`src/rtl/fptd_enc_pkg.sv`:
```
// Shared types and the RSC trellis step for the terminated turbo encoder.
package fptd_enc_pkg;

  typedef enum logic [1:0] {
    DATA  = 2'd0,
    TERM1 = 2'd1,
    TERM2 = 2'd2
  } enc_state_t;

  // Bit 2 is s1 (most recent feedback), bit 0 is s3 (oldest).
  typedef logic [2:0] rsc_state_t;

  localparam int TAIL_LEN = 3;

  // Returns {next_state[2:0], parity}.
  function automatic logic [3:0] rsc_step(input rsc_state_t s, input logic u);
    logic f;
    f = u ^ s[1] ^ s[0];
    return {f, s[2], s[1], f ^ s[2] ^ s[0]};
  endfunction

endpackage

```
`src/rtl/rsc_encoder.sv`:
```
// One 8-state recursive systematic constituent encoder with a termination mode.
module rsc_encoder
  import fptd_enc_pkg::*;
(
  input  logic i_clk,
  input  logic i_rst,
  input  logic i_step,
  input  logic i_term,
  input  logic i_clear,
  input  logic i_u,
  output logic o_u_eff,
  output logic o_par
);

  rsc_state_t r_state;
  logic [3:0] w_step;

  // In termination mode the input cancels the feedback, driving the state to zero.
  assign o_u_eff = i_term ? (r_state[1] ^ r_state[0]) : i_u;
  assign w_step  = rsc_step(r_state, o_u_eff);
  assign o_par   = w_step[0];

  always_ff @(posedge i_clk or posedge i_rst) begin
    if (i_rst) begin
      r_state <= '0;
    end else if (i_clear) begin
      r_state <= '0;
    end else if (i_step) begin
      r_state <= w_step[3:1];
    end
  end

  always @(posedge i_clk) begin
    if (!i_rst && i_clear) begin
      assert (i_step ? (w_step[3:1] == 3'b000) : (r_state == 3'b000));
    end
  end

endmodule

```
`src/rtl/turbo_encoder_term.sv`:
```
// LTE-style turbo encoder with 3+3 trellis-termination tail and a valid/ready output stream.
// Define FPTD_ENC_LLR_MAP_EN to add registered signed soft outputs (0 -> +LlrMag, 1 -> -LlrMag).
module turbo_encoder_term
  import fptd_enc_pkg::*;
#(
  parameter int KMax   = 6144,
  parameter int N      = 6,
  parameter int LlrMag = 31
) (
  input  logic       Clock,
  input  logic       Reset,
  input  logic       Enable,
  input  logic       in_valid,
  output logic       in_ready,
  input  logic       in_x,
  input  logic       in_xi,
  input  logic       in_last,
  output logic       out_valid,
  input  logic       out_ready,
  output logic       out_sys,
  output logic       out_par1,
  output logic       out_par2,
  output logic [1:0] out_tail,
  output logic [1:0] o_dbg_state,
  output logic       FrameErr
`ifdef FPTD_ENC_LLR_MAP_EN
  ,
  output logic signed [N-1:0] out_sys_llr,
  output logic signed [N-1:0] out_par1_llr,
  output logic signed [N-1:0] out_par2_llr
`endif
);

  localparam int CW = $clog2(KMax + 1);

  if (LlrMag < 1 || LlrMag >= (1 << (N - 1))) begin : g_llr_range
    $error("LlrMag must fit in N-1 bits");
  end

  // Handshake: a triple transfers on a rising edge where out_valid && out_ready;
  // a pair transfers where in_valid && in_ready. The output register may be
  // reloaded only when it is empty or being drained in the same cycle.

  enc_state_t    r_state;
  logic [CW-1:0] r_bit_cnt;
  logic [1:0]    r_tail_cnt;
  logic          r_out_valid;
  logic          r_sys, r_par1, r_par2, r_frame_err;
  logic [1:0]    r_tail;

  logic          w_slot_free, w_adv, w_take, w_at_kmax, w_tail_last, w_done;
  logic [CW-1:0] w_cnt_nxt;
  logic          w_u1, w_u2, w_par1, w_par2;
  logic          w_load, w_ld_sys, w_ld_p1, w_ld_p2;
  logic [1:0]    w_ld_tail;

  assign w_slot_free = !r_out_valid || out_ready;
  assign w_adv       = Enable && w_slot_free;
  assign in_ready    = Enable && !Reset && (r_state == DATA) && w_slot_free;
  assign w_take      = in_valid && in_ready;
  assign w_cnt_nxt   = r_bit_cnt + CW'(1);
  assign w_at_kmax   = (w_cnt_nxt == CW'(KMax));
  assign w_tail_last = (r_tail_cnt == 2'(TAIL_LEN - 1));
  assign w_done      = (r_state == TERM2) && w_adv && w_tail_last;

  rsc_encoder u_rsc1 (
    .i_clk   (Clock),
    .i_rst   (Reset),
    .i_step  ((r_state == DATA) ? w_take : ((r_state == TERM1) && w_adv)),
    .i_term  (r_state == TERM1),
    .i_clear (w_done),
    .i_u     (in_x),
    .o_u_eff (w_u1),
    .o_par   (w_par1)
  );

  rsc_encoder u_rsc2 (
    .i_clk   (Clock),
    .i_rst   (Reset),
    .i_step  ((r_state == DATA) ? w_take : ((r_state == TERM2) && w_adv)),
    .i_term  (r_state == TERM2),
    .i_clear (w_done),
    .i_u     (in_xi),
    .o_u_eff (w_u2),
    .o_par   (w_par2)
  );

  always_comb begin
    w_load    = w_take;
    w_ld_sys  = in_x;
    w_ld_p1   = w_par1;
    w_ld_p2   = w_par2;
    w_ld_tail = 2'd0;
    case (r_state)
      TERM1: begin
        w_load    = w_adv;
        w_ld_sys  = w_u1;
        w_ld_p2   = 1'b0;
        w_ld_tail = 2'd1;
      end
      TERM2: begin
        w_load    = w_adv;
        w_ld_sys  = w_u2;
        w_ld_p1   = 1'b0;
        w_ld_tail = 2'd2;
      end
      default: ;
    endcase
  end

  always_ff @(posedge Clock or posedge Reset) begin
    if (Reset) begin
      r_state     <= DATA;
      r_bit_cnt   <= '0;
      r_tail_cnt  <= '0;
      r_out_valid <= 1'b0;
      r_sys       <= 1'b0;
      r_par1      <= 1'b0;
      r_par2      <= 1'b0;
      r_tail      <= 2'd0;
      r_frame_err <= 1'b0;
    end else begin
      r_frame_err <= 1'b0;
      if (w_load) begin
        r_out_valid <= 1'b1;
        r_sys       <= w_ld_sys;
        r_par1      <= w_ld_p1;
        r_par2      <= w_ld_p2;
        r_tail      <= w_ld_tail;
        case (r_state)
          DATA: begin
            r_bit_cnt   <= w_cnt_nxt;
            r_frame_err <= w_at_kmax && !in_last;
            if (in_last || w_at_kmax) begin
              r_state    <= TERM1;
              r_tail_cnt <= '0;
            end
          end
          TERM1: begin
            r_tail_cnt <= w_tail_last ? 2'd0 : r_tail_cnt + 2'd1;
            if (w_tail_last) r_state <= TERM2;
          end
          TERM2: begin
            r_tail_cnt <= w_tail_last ? 2'd0 : r_tail_cnt + 2'd1;
            if (w_tail_last) begin
              r_state   <= DATA;
              r_bit_cnt <= '0;
            end
          end
          default: r_state <= DATA;
        endcase
      end else if (out_ready) begin
        r_out_valid <= 1'b0;
      end
    end
  end

  assign out_valid   = r_out_valid;
  assign out_sys     = r_sys;
  assign out_par1    = r_par1;
  assign out_par2    = r_par2;
  assign out_tail    = r_tail;
  assign FrameErr    = r_frame_err;
  assign o_dbg_state = r_state;

`ifdef FPTD_ENC_LLR_MAP_EN
  localparam logic signed [N-1:0] LLR_POS = N'(LlrMag);

  function automatic logic signed [N-1:0] llr_of(input logic b);
    return b ? -LLR_POS : LLR_POS;
  endfunction

  // Absent tail parity slots carry no information, hence 0.
  always_ff @(posedge Clock or posedge Reset) begin
    if (Reset) begin
      out_sys_llr  <= '0;
      out_par1_llr <= '0;
      out_par2_llr <= '0;
    end else if (w_load) begin
      out_sys_llr  <= llr_of(w_ld_sys);
      out_par1_llr <= (r_state == TERM2) ? '0 : llr_of(w_ld_p1);
      out_par2_llr <= (r_state == TERM1) ? '0 : llr_of(w_ld_p2);
    end
  end
`endif

endmodule

```
`config.mk`:
```
export PLATFORM = ihp-sg13g2
export DESIGN_NAME = turbo_encoder_term
export DESIGN_NICKNAME = d
export VERILOG_FILES = /design/src/rtl/fptd_enc_pkg.sv /design/src/rtl/rsc_encoder.sv /design/src/rtl/turbo_encoder_term.sv
export SDC_FILE = /design/constraint.sdc
export NUM_CORES = 1
export LEC_CHECK = 0
export BUFFER_PORTS_ARGS = -buffer_cell sg13g2_buf_1
export CORE_UTILIZATION = 45
export DETAILED_ROUTE_END_ITERATION = 10
export GPL_ROUTABILITY_DRIVEN = 1
export SLEW_MARGIN = 15
export SYNTH_ARGS = -nofsm -noshare
export SYNTH_HDL_FRONTEND = slang
export SYNTH_SLANG_ARGS = --single-unit
```
`constraint.sdc`:
```
create_clock -name Clock -period 2.65 [get_ports Clock]
set_input_delay 0.3975 -clock Clock [delete_from_list [all_inputs] [get_ports Clock]]
set_output_delay 0.3975 -clock Clock [all_outputs]
set_load 0.02 [all_outputs]
```
==> impl_metrics.yaml, run 1 <==
global_route:
  track_usage_pct: 5.65
  grt_pass1_vias: 1557
  grt_pass1_wl_um: 8880
  gr-total-overflow: 0
  antenna_found_initial: 0
  grt_max_degree: 9
pwr:
  combPwrFrac_pct: 29.4
  power_frac_seq_pct: 56.2
  p_clk_share_pct: 14.4
  switchingPower_mw: 0.478
  p_sw_share_pct: 29.1
  ir_worst_vdd_v: 0.00535
  leakage_nw: 233
  power_density_nw_per_um2: 475
  intPower_mw: 1.16
timing:
  finClkSkew_ps: 2.62
  final.min_clock_period_ps: 1580
  rsz0062_at_grt: "false"
  drv_fanout: 0
  report.final.slew_viol_count: 0
  worst_slew_pin_slew_ps: 479
  finalHoldViolCount: 0
  finalCritPeriodShare_pct: 59.6
  setup_viol: 0
  clock.fmax_ghz: 0.634
  maxSlewHeadroom_pct: 80.9
  tns_ps: 0
placed_design:
  port_buffers: 17
  place_hpwl_um: 4040
  placed_area_um2: 3310
  gp_congestion: 0.445
cts:
  clkSlewWorstSetupHoldPaths_ps: 40
  cts_resized: 0
  cts_buffers: 9
  cts_hold_buf: 0
  cts.htree.levels: 3
  clock_latency_ps: 220
  cts_num_sinks: 30
  cts_tree: "built"
  postCtsSetupBuffers: 0
  cts.path.max_buffers: 2
  cts-root-buf: "buf_4"
flow_run:
  drv_cap: 0
synth:
  syn_area_um2: 3250
  synth_ff_type: "dfrbpq_1"
  synth_compound_area_share_pct: 10.7
  syn-instance-count: 199
  yosysSeqAreaShare_pct: 45.3
  ys_ff_latch: 30
  avgSynthCellArea_um2: 16.3
  synth_cell_types: 32
  synth_comb_area_leader: "simple AND/OR/NAND/NOR gates"
  synth.mux.area_fraction_pct: 4.47
  syn_nets: 207
  yosys_warnings: 1
  synth_xor_area_share_pct: 4.02
  yosys.area_share.simple_pct: 28.9
drt:
  drt_first_pass_iters: 4
  wl_per_cell_um: 23.2
  drcViolationCount: 0
  viasPerCell: 6.39
  drtIter0Drc: 42
  drtAntennaViolNets: 0
  routed_wirelength_um: 5330
  via_count: 1469
cells_and_area:
  seq_area_um2: 1470
  syn_to_final_growth_pct: 6.42
  drive_gt1_share_pct: 7.83
  multiInputGateArea_um2: 1560
  fill_cells: 425
  nNetsFinal: 238
  stdcell_area_um2: 3460
  num_antenna_cells: 0
floorplan:
  die_w_um: 120
  taps: 0
  ios: 18
  initial_core_util_pct: 46.2
  rows: 22
  dieArea_um2: 14400
  core_area_um2: 7030
  chipHeight_um: 120
setup_path:
  path_buf_inv: 2
  worstSetupStartpointType: "flip-flop"
  endpoint_kind: "flip-flop"
  path_delay_family: "simple AND/OR/NAND/NOR gates"
  cp_common_cell: "buf_1"
  cp_max_fo: 8
  max_stage_delay_ps: 360
  critPathArrivalTime_ps: 1680
  path_cells: "buf_1 > nor2_2 > nand4_1 > buf_1 > nor4_2 > mux2_1"
  worstPathRequired_ps: 2750
  path_class: "flip-flop to flip-flop"
  crit_path_top_delay_cell: "nand4_1"
min_path:
  hold_path_class: "flip-flop to flip-flop"
run_status:
  outcome: "complete, no violations"
-- worst min-delay path, stage by stage, from the launching register on --
cell and delay, ps:
dfrbpq_1 190, nand4_1 50, o21ai_1 40
-- flip-flops by register name, indices dropped and copies added, names as in the netlist --
signal,flops
r_bit_cnt,13
out_tail,2
out_sys,1
o_dbg_state,2
FrameErr,1
u_rsc2.r_state,3
r_tail_cnt,2
u_rsc1.r_state,3
out_par1,1
out_par2,1
out_valid,1
-- power by group through the flow --
stage	clock (mW)	sequential [mW]	combinational, mW
after floorplan	0	0.938	0.369
after global placement	0	0.930	0.478
after detailed placement	0	0.933	0.477
after CTS	0.243	0.925	0.482
after global routing	0.262	0.942	0.535
final	0.236	0.924	0.483
-- cells by family (layout without fill, tap and decap cells) --
group | Yosys count | after routing
DFF | 30 | 30
buffers and inverters | 23 | 54
AOI/OAI and AO/OA | 35 | 35
muxes | 8 | 8
and+or+nand+nor | 94 | 94
xor gates and xnor gates | 9 | 9
-- cells in the final DEF (no fill, tap or decap), types with 6 or more instances in the layout --
master / n
inv_1: 17
o21ai_1: 18
nor2_1: 14
a21oi_1: 10
buf_1: 28
nand3b_1: 6
nand2_1: 9
buf_4: 9
nor3_1: 9
nand2b_1: 12
dfrbpq_1: 30
nand3_1: 9
mux2_1: 8
xnor2_1: 6
nand4_1: 11
-- worst paths after layout --
path | slack [ps] | cells after the start | startpoint | end
worst max-delay path | 1070 | 6 | o_dbg_state[1] | r_bit_cnt[10]
worst min-delay path | 310 | 2 | r_tail_cnt[0] | r_tail_cnt[1]
worst max register to register | 1070 | 6 | o_dbg_state[1] | r_bit_cnt[10]
worst min register to register | 310 | 2 | r_tail_cnt[0] | r_tail_cnt[1]
max in group asynchronous | 1670 | 4 | Reset | r_bit_cnt[9]
min in group asynchronous | 480 | 2 | Reset | out_tail[0]
-- final cells by class --
cell class,instances,share of cell area (%)
Multi-Input combinational cell,146,45.1
Clock buffer,9,3.78
Clock inverter,2,0.315
Sequential cell,30,42.5
Timing Repair Buffer,28,5.88
Inverter,15,2.36
-- metrics by stage --
stage / utilization (%) / setup WS (ps) / hold slack [ps] / total power [mW] / instances
2_1_floorplan: - / 1360 / 277 / 1.31 / 199
4_1_cts: 49.2 / 1060 / 306 / 1.65 / 230
6_report: 49.2 / 1070 / 308 / 1.64 / 230
3_5_place_dp: 47.2 / 974 / 299 / 1.41 / 219
3_3_place_gp: 47.2 / 976 / 296 / 1.41 / 219
5_1_grt: 49.2 / 927 / 336 / 1.74 / 230
-- cell usage after synthesis, types with 6 or more instances --
cell,count,share of area [%]
a21oi_1,10,2.8
dfrbpq_1,30,45
inv_1,15,2.5
mux2_1,8,4.5
nand2_1,9,2.0
nand2b_1,12,3.4
nand3_1,9,2.5
nand3b_1,6,2.3
nand4_1,11,3.7
nor2_1,14,3.1
nor3_1,9,2.5
o21ai_1,18,5.0
xnor2_1,6,2.7
-- per-layer routing --
layer,GRT usage (%),vias up,routed length (um)
Metal1,-,784,-
Metal2,13.9,664,2730
Metal3,9.26,21,2510
Metal4,0,0,91
Metal5,0,-,0
(Power assumes the default switching activity.)
==> run 2, diff against run 1 <==
clock period = 1.5 ns   (was 2.65 ns; I/O delays follow)
==> run 2 against run 1 <==
  * Cell count increased by 2.6%
  * Flip-flop and latch count unchanged
  * Clock-buffer cell count stayed put
  * Sequential power is 77% higher
  * Global-route usage barely moved
  * Die area did not move
  * Clock skew is 2.2 ps higher
  * Critical path type unchanged
  * Highest routed layer unchanged
==> impl_metrics.yaml, run 2 (same netlist as run 1, synthesis figures left out) <==
run_status:
  outcome: "complete, no violations"
cts:
  cts.htree.levels: 3
  cts_hold_buf: 0
  postCtsSetupBuffers: 0
  cts-root-buf: "buf_4"
  cts_resized: 0
  cts.path.max_buffers: 2
  cts_buffers: 9
  cts_num_sinks: 30
  cts_tree: "built"
  clock_latency_ps: 220
  clkSlewWorstSetupHoldPaths_ps: 40
setup_path:
  rrSetupSlack_ps: 260
  endpoint_kind: "flip-flop"
  reg2reg_to: "r_bit_cnt[3]"
  worstPathRequired_ps: 1600
  r2r_start: "o_dbg_state[1]"
  cp_max_fo: 8
  reg2reg_depth: 5
  critPathArrivalTime_ps: 1340
  critPathLaunch: "o_dbg_state[1]"
  path_class: "flip-flop to flip-flop"
  worstSetupStartpointType: "flip-flop"
placed_design:
  gp_congestion: 0.444
  port_buffers: 17
  place_hpwl_um: 4100
  placed_area_um2: 3380
global_route:
  antenna_found_initial: 0
  gr-total-overflow: 0
  grt_pass1_wl_um: 8980
  track_usage_pct: 5.68
  grt_pass1_vias: 1529
  grt_max_degree: 9
timing:
  setup_viol: 0
  drv_fanout: 0
  finalHoldViolCount: 0
  final.min_clock_period_ps: 1240
  finalCritPeriodShare_pct: 82.3
  finClkSkew_ps: 4.79
  tns_ps: 0
  rsz0062_at_grt: "false"
  report.final.slew_viol_count: 0
  maxSlewHeadroom_pct: 84.7
  worst_slew_pin_slew_ps: 384
  timing.hold.ws_ps: 223
  clock.fmax_ghz: 0.810
cells_and_area:
  fill_cells: 414
  post-route-util_pct: 50.1
  largest_register_ffs: 13
  top_register: "r_bit_cnt"
  drive_gt1_share_pct: 8.90
  multiInputGateArea_um2: 1560
  final_cell_mix: "buf_1 (31), dfrbpq_1 (30), o21ai_1 (18)"
  final_common_cell: "buf_1"
  reg_top3: "r_bit_cnt x13, u_rsc1.r_state x3, u_rsc2.r_state x3"
  seq_area_um2: 1470
  nNetsFinal: 244
  syn_to_final_growth_pct: 8.38
  stdcell_area_um2: 3520
  num_antenna_cells: 0
drt:
  via_count: 1501
  drtAntennaViolNets: 0
  drcViolationCount: 0
  drtIter0Drc: 76
  viasPerCell: 6.36
  routed_wirelength_um: 5430
  drt_first_pass_iters: 4
  wl_per_cell_um: 23.0
pwr:
  leakage_nw: 232
  power_density_nw_per_um2: 828
  p_total_mw: 2.91
  ir_worst_vdd_v: 0.00409
floorplan:
  rows: 22
  ios: 18
  dieArea_um2: 14400
  taps: 0
  chipHeight_um: 120
  initial_core_util_pct: 46.2
  core_area_um2: 7030
  die_w_um: 120
flow_run:
  drv_cap: 0
min_path:
  hold_start: "in_last"
  min_to: "FrameErr"
  hold_path_class: "input pin to flip-flop"
  hold_depth: 3
run 2: cell count changes in the layout (fill, tap and decap cells not counted):
cell,delta
buf_8,+1
buf_1,+3
buf_2,+2
run 2: layer usage:
metal	global-route usage, %	vias to the layer above	wire length [um]
Metal1	-	805	-
Metal2	14.2	677	2820
Metal3	9.14	19	2520
Metal4	0	0	88
Metal5	0	-	0
run 2: worst max-delay path, cell delays in order (launching register included):
cell and delay (ps):
dfrbpq_1 270, inv_1 140, nor4_2 380, buf_2 190
nor2_1 40, mux2_1 110
run 2: worst max path at each step:
stage | cells after the start | to | slack, ps
after floorplan | 5 | r_bit_cnt[3] | 480
after global placement | 6 | r_bit_cnt[12] | 230
after detailed placement | 6 | r_bit_cnt[4] | 240
after CTS | 5 | r_bit_cnt[4] | 280
after global routing | 5 | r_bit_cnt[12] | 170
final | 5 | r_bit_cnt[3] | 260
run 2: area by class of cell:
cell class	count	share of cell area [%]
Clock inverter	2	0.309
Clock buffer	9	3.71
Timing Repair Buffer	34	7.58
Multi-Input combinational cell	146	44.3
Inverter	15	2.32
Sequential cell	30	41.8
run 2: through the flow:
step / cells / setup slack [ps]
after floorplan: 199 / 479
after global placement: 225 / 227
after detailed placement: 225 / 237
after CTS: 236 / 276
after global routing: 236 / 171
final: 236 / 265
run 2: report_power, final:
| part | total (mW) | switching (mW) | internal, mW |
|---|---|---|---|
| registers | 1.64 | 0.174 | 1.46 |
| clock network | 0.417 | 0.194 | 0.223 |
| logic | 0.860 | 0.480 | 0.380 |
| total | 2.91 | 0.848 | 2.07 |
==> run 3, diff against run 2 <==
ABC_AREA = 1   (was unset)
PLACE_DENSITY = 0.66   (was unset)
clock period = 1.2 ns   (was 1.5 ns; I/O delays follow)
==> run 3 against run 2 <==
  * Cell count is 3.8% lower
  * Synthesized area is 17% lower
  * Largest power group unchanged
  * Cell area is 10% lower
  * Combinational power is 11% higher
  * Largest cell class is now flip-flops and latches
  * Utilization is 4.4 points higher
  * Flip-flop and latch count stayed put
  * Maximum frequency is 8.6% higher
  * Critical path depth is 3 higher
  * Power is 19% higher
  * Worst hold slack worse by 57 ps
  * Setup slack worse by 200 ps
  * Non-clock buffer count is 8 higher
  * Highest routed layer unchanged
==> impl_metrics.yaml, run 3 <==
cells_and_area:
  seq_area_um2: 1470
  multiInputGateArea_um2: 1070
  drive_gt1_share_pct: 9.25
  syn_to_final_growth_pct: 17.6
  final_common_cell: "buf_1"
  final_cell_mix: "buf_1 (39), inv_1 (30), dfrbpq_1 (29)"
  largest_register_ffs: 13
  top_register: "r_bit_cnt"
  nNetsFinal: 235
  fill_cells: 328
  num_antenna_cells: 0
  reg_top3: "r_bit_cnt x13, u_rsc1.r_state x3, u_rsc2.r_state x3"
global_route:
  grt_max_degree: 9
  antenna_found_initial: 0
  grt_use_metal3_pct: 7.97
  grt-busiest-layer: "Metal2"
  grt_pass1_vias: 1236
  gr-total-overflow: 0
  track_usage_pct: 5.42
  use_metal4_pct: 0
  grt_use_metal2_pct: 14.6
  grt_pass1_wl_um: 7280
setup_path:
  worstPathRequired_ps: 1300
  worstSetupStartpointType: "flip-flop"
  cp_max_fo: 4
  reg2reg_depth: 8
  critPathArrivalTime_ps: 1240
  endpoint_kind: "flip-flop"
  path_class: "flip-flop to flip-flop"
synth:
  synth_area_leaders: "dfrbpq_1 (55%), nand2_1 (6.2%), o21ai_1 (5.7%)"
  syn_area_um2: 2690
  syn_nets: 184
  yosysSeqAreaShare_pct: 54.7
  avgSynthCellArea_um2: 15.3
  synth_common_cells: "dfrbpq_1 (30), inv_1 (28), nand2_1 (23), nor2_1 (18), o21ai_1 (17)"
  yosysMostFrequentCell: "dfrbpq_1"
  synth_ff_type: "dfrbpq_1"
  yosys_warnings: 1
  yosysTopAreaCellShare_pct: 54.7
  syn-instance-count: 176
  synth_cell_types: 21
  ys_ff_latch: 30
  post-synth-top-area-cell: "dfrbpq_1"
drt:
  drtAntennaViolNets: 0
  routed_wirelength_um: 4510
  drcViolationCount: 0
  dr_wl_metal3_um: 1820
  drt_first_pass_iters: 5
  drtIter0Drc: 81
  viasPerCell: 5.48
  drt-metal2-wl_um: 2630
  via_count: 1244
  metal4_length_um: 57
  wl_per_cell_um: 19.9
pwr:
  ir_worst_vdd_v: 0.0119
  leakage_nw: 181
  p_total_mw: 3.48
  power_density_nw_per_um2: 1100
floorplan:
  core_area_um2: 5810
  die_w_um: 112
  initial_core_util_pct: 46.3
  taps: 0
  chipHeight_um: 112
  dieArea_um2: 12600
  ios: 18
  rows: 20
cts:
  cts_buffers: 9
  clkSlewWorstSetupHoldPaths_ps: 40
  cts_tree: "built"
  cts.path.max_buffers: 2
  cts_num_sinks: 30
  clock_latency_ps: 220
  cts.htree.levels: 3
  cts-root-buf: "buf_4"
timing:
  finalCritPeriodShare_pct: 94.8
  finalHoldViolCount: 0
  setup_viol: 0
  clock.fmax_ghz: 0.879
  maxSlewHeadroom_pct: 90.9
  rsz0062_at_grt: "true"
  report.final.slew_viol_count: 0
  worst_slew_pin_slew_ps: 228
  drv_fanout: 0
  setup_slack_ps: 62.7
  final.min_clock_period_ps: 1140
  finClkSkew_ps: 4.11
min_path:
  hold_path_class: "input pin to flip-flop"
  hold_depth: 3
flow_run:
  drv_cap: 0
placed_design:
  port_buffers: 17
  gp_congestion: 0.436
  place_ws_ps: -34.0
  place_hpwl_um: 3430
run_status:
  outcome: "complete, no violations"
-- run 3: cell types whose count changed in the layout (fill, tap and decap cells not counted), sizes merged, moves of 4 or more --
cell    delta
nand4      -9
nand3      +4
nand2b     -8
nand2     +14
inv       +13
nor2       +4
nor4       -5
buf        +8
mux2       -8
nand3b     -6
-- run 3: metrics by stage --
step	setup TNS (ps)	hold WS, ps	utilization [%]	instances	cell area (um^2)
3_3_place_gp	0	279	50.7	209	2940
6_report	0	166	54.5	227	3160
3_5_place_dp	-76.3	286	50.7	209	2940
2_1_floorplan	0	270	-	176	2690
5_1_grt	-350	144	54.5	227	3160
4_1_cts	0	155	53.1	220	3080
-- run 3: layout make-up --
cell class / instances / share of cell area, %
Timing Repair Buffer: 42 / 10.3
Multi-Input combinational cell: 116 / 33.9
Sequential cell: 30 / 46.5
Inverter: 28 / 4.82
Clock inverter: 2 / 0.344
Clock buffer: 9 / 4.13
-- run 3: repair_timing --
action,4_1_cts,5_1_grt
hold buffers,0,0
endpoints found under the setup margin,0,19
setup buffers,0,7
gates resized for setup,0,7
-- run 3: worst max-delay path, cell delays in order, from the launching register on --
cell and delay [ps]:
dfrbpq_1 200, inv_1 40, nor2_1 90, nand3_1 160
buf_1 130, buf_1 100, inv_1 100, buf_1 130
nor3_1 60
-- run 3: worst paths after layout --
kind                                start      endpoint  slack, ps
min                               in_last      FrameErr        170
max                        o_dbg_state[1]  r_bit_cnt[4]         60
min reg2reg                      out_par2      out_par2        290
min in group asynchronous           Reset      FrameErr        290
max in group asynchronous           Reset  r_bit_cnt[2]        610
max reg2reg                o_dbg_state[1]  r_bit_cnt[4]         60
-- run 3: kinds of logic (layout without fill, tap and decap cells) --
kind of cell / after synthesis / after routing / synth area share [%]
simple gates: 82 / 82 / 25.5
xor+xnor: 8 / 8 / 4.32
compound gates: 26 / 26 / 9.24
buf+inv: 30 / 81 / 6.28
flops: 30 / 30 / 54.7
-- run 3: report_power, final --
part / internal, mW / switching [mW]
clock network: 0.278 / 0.238
logic: 0.397 / 0.558
registers: 1.85 / 0.152
total: 2.53 / 0.947
-- run 3: layer usage --
layer / vias up / share of wire (%)
Metal1: 694 / -
Metal2: 536 / 58
Metal3: 14 / 40
Metal4: 0 / 1.3
Metal5: - / 0
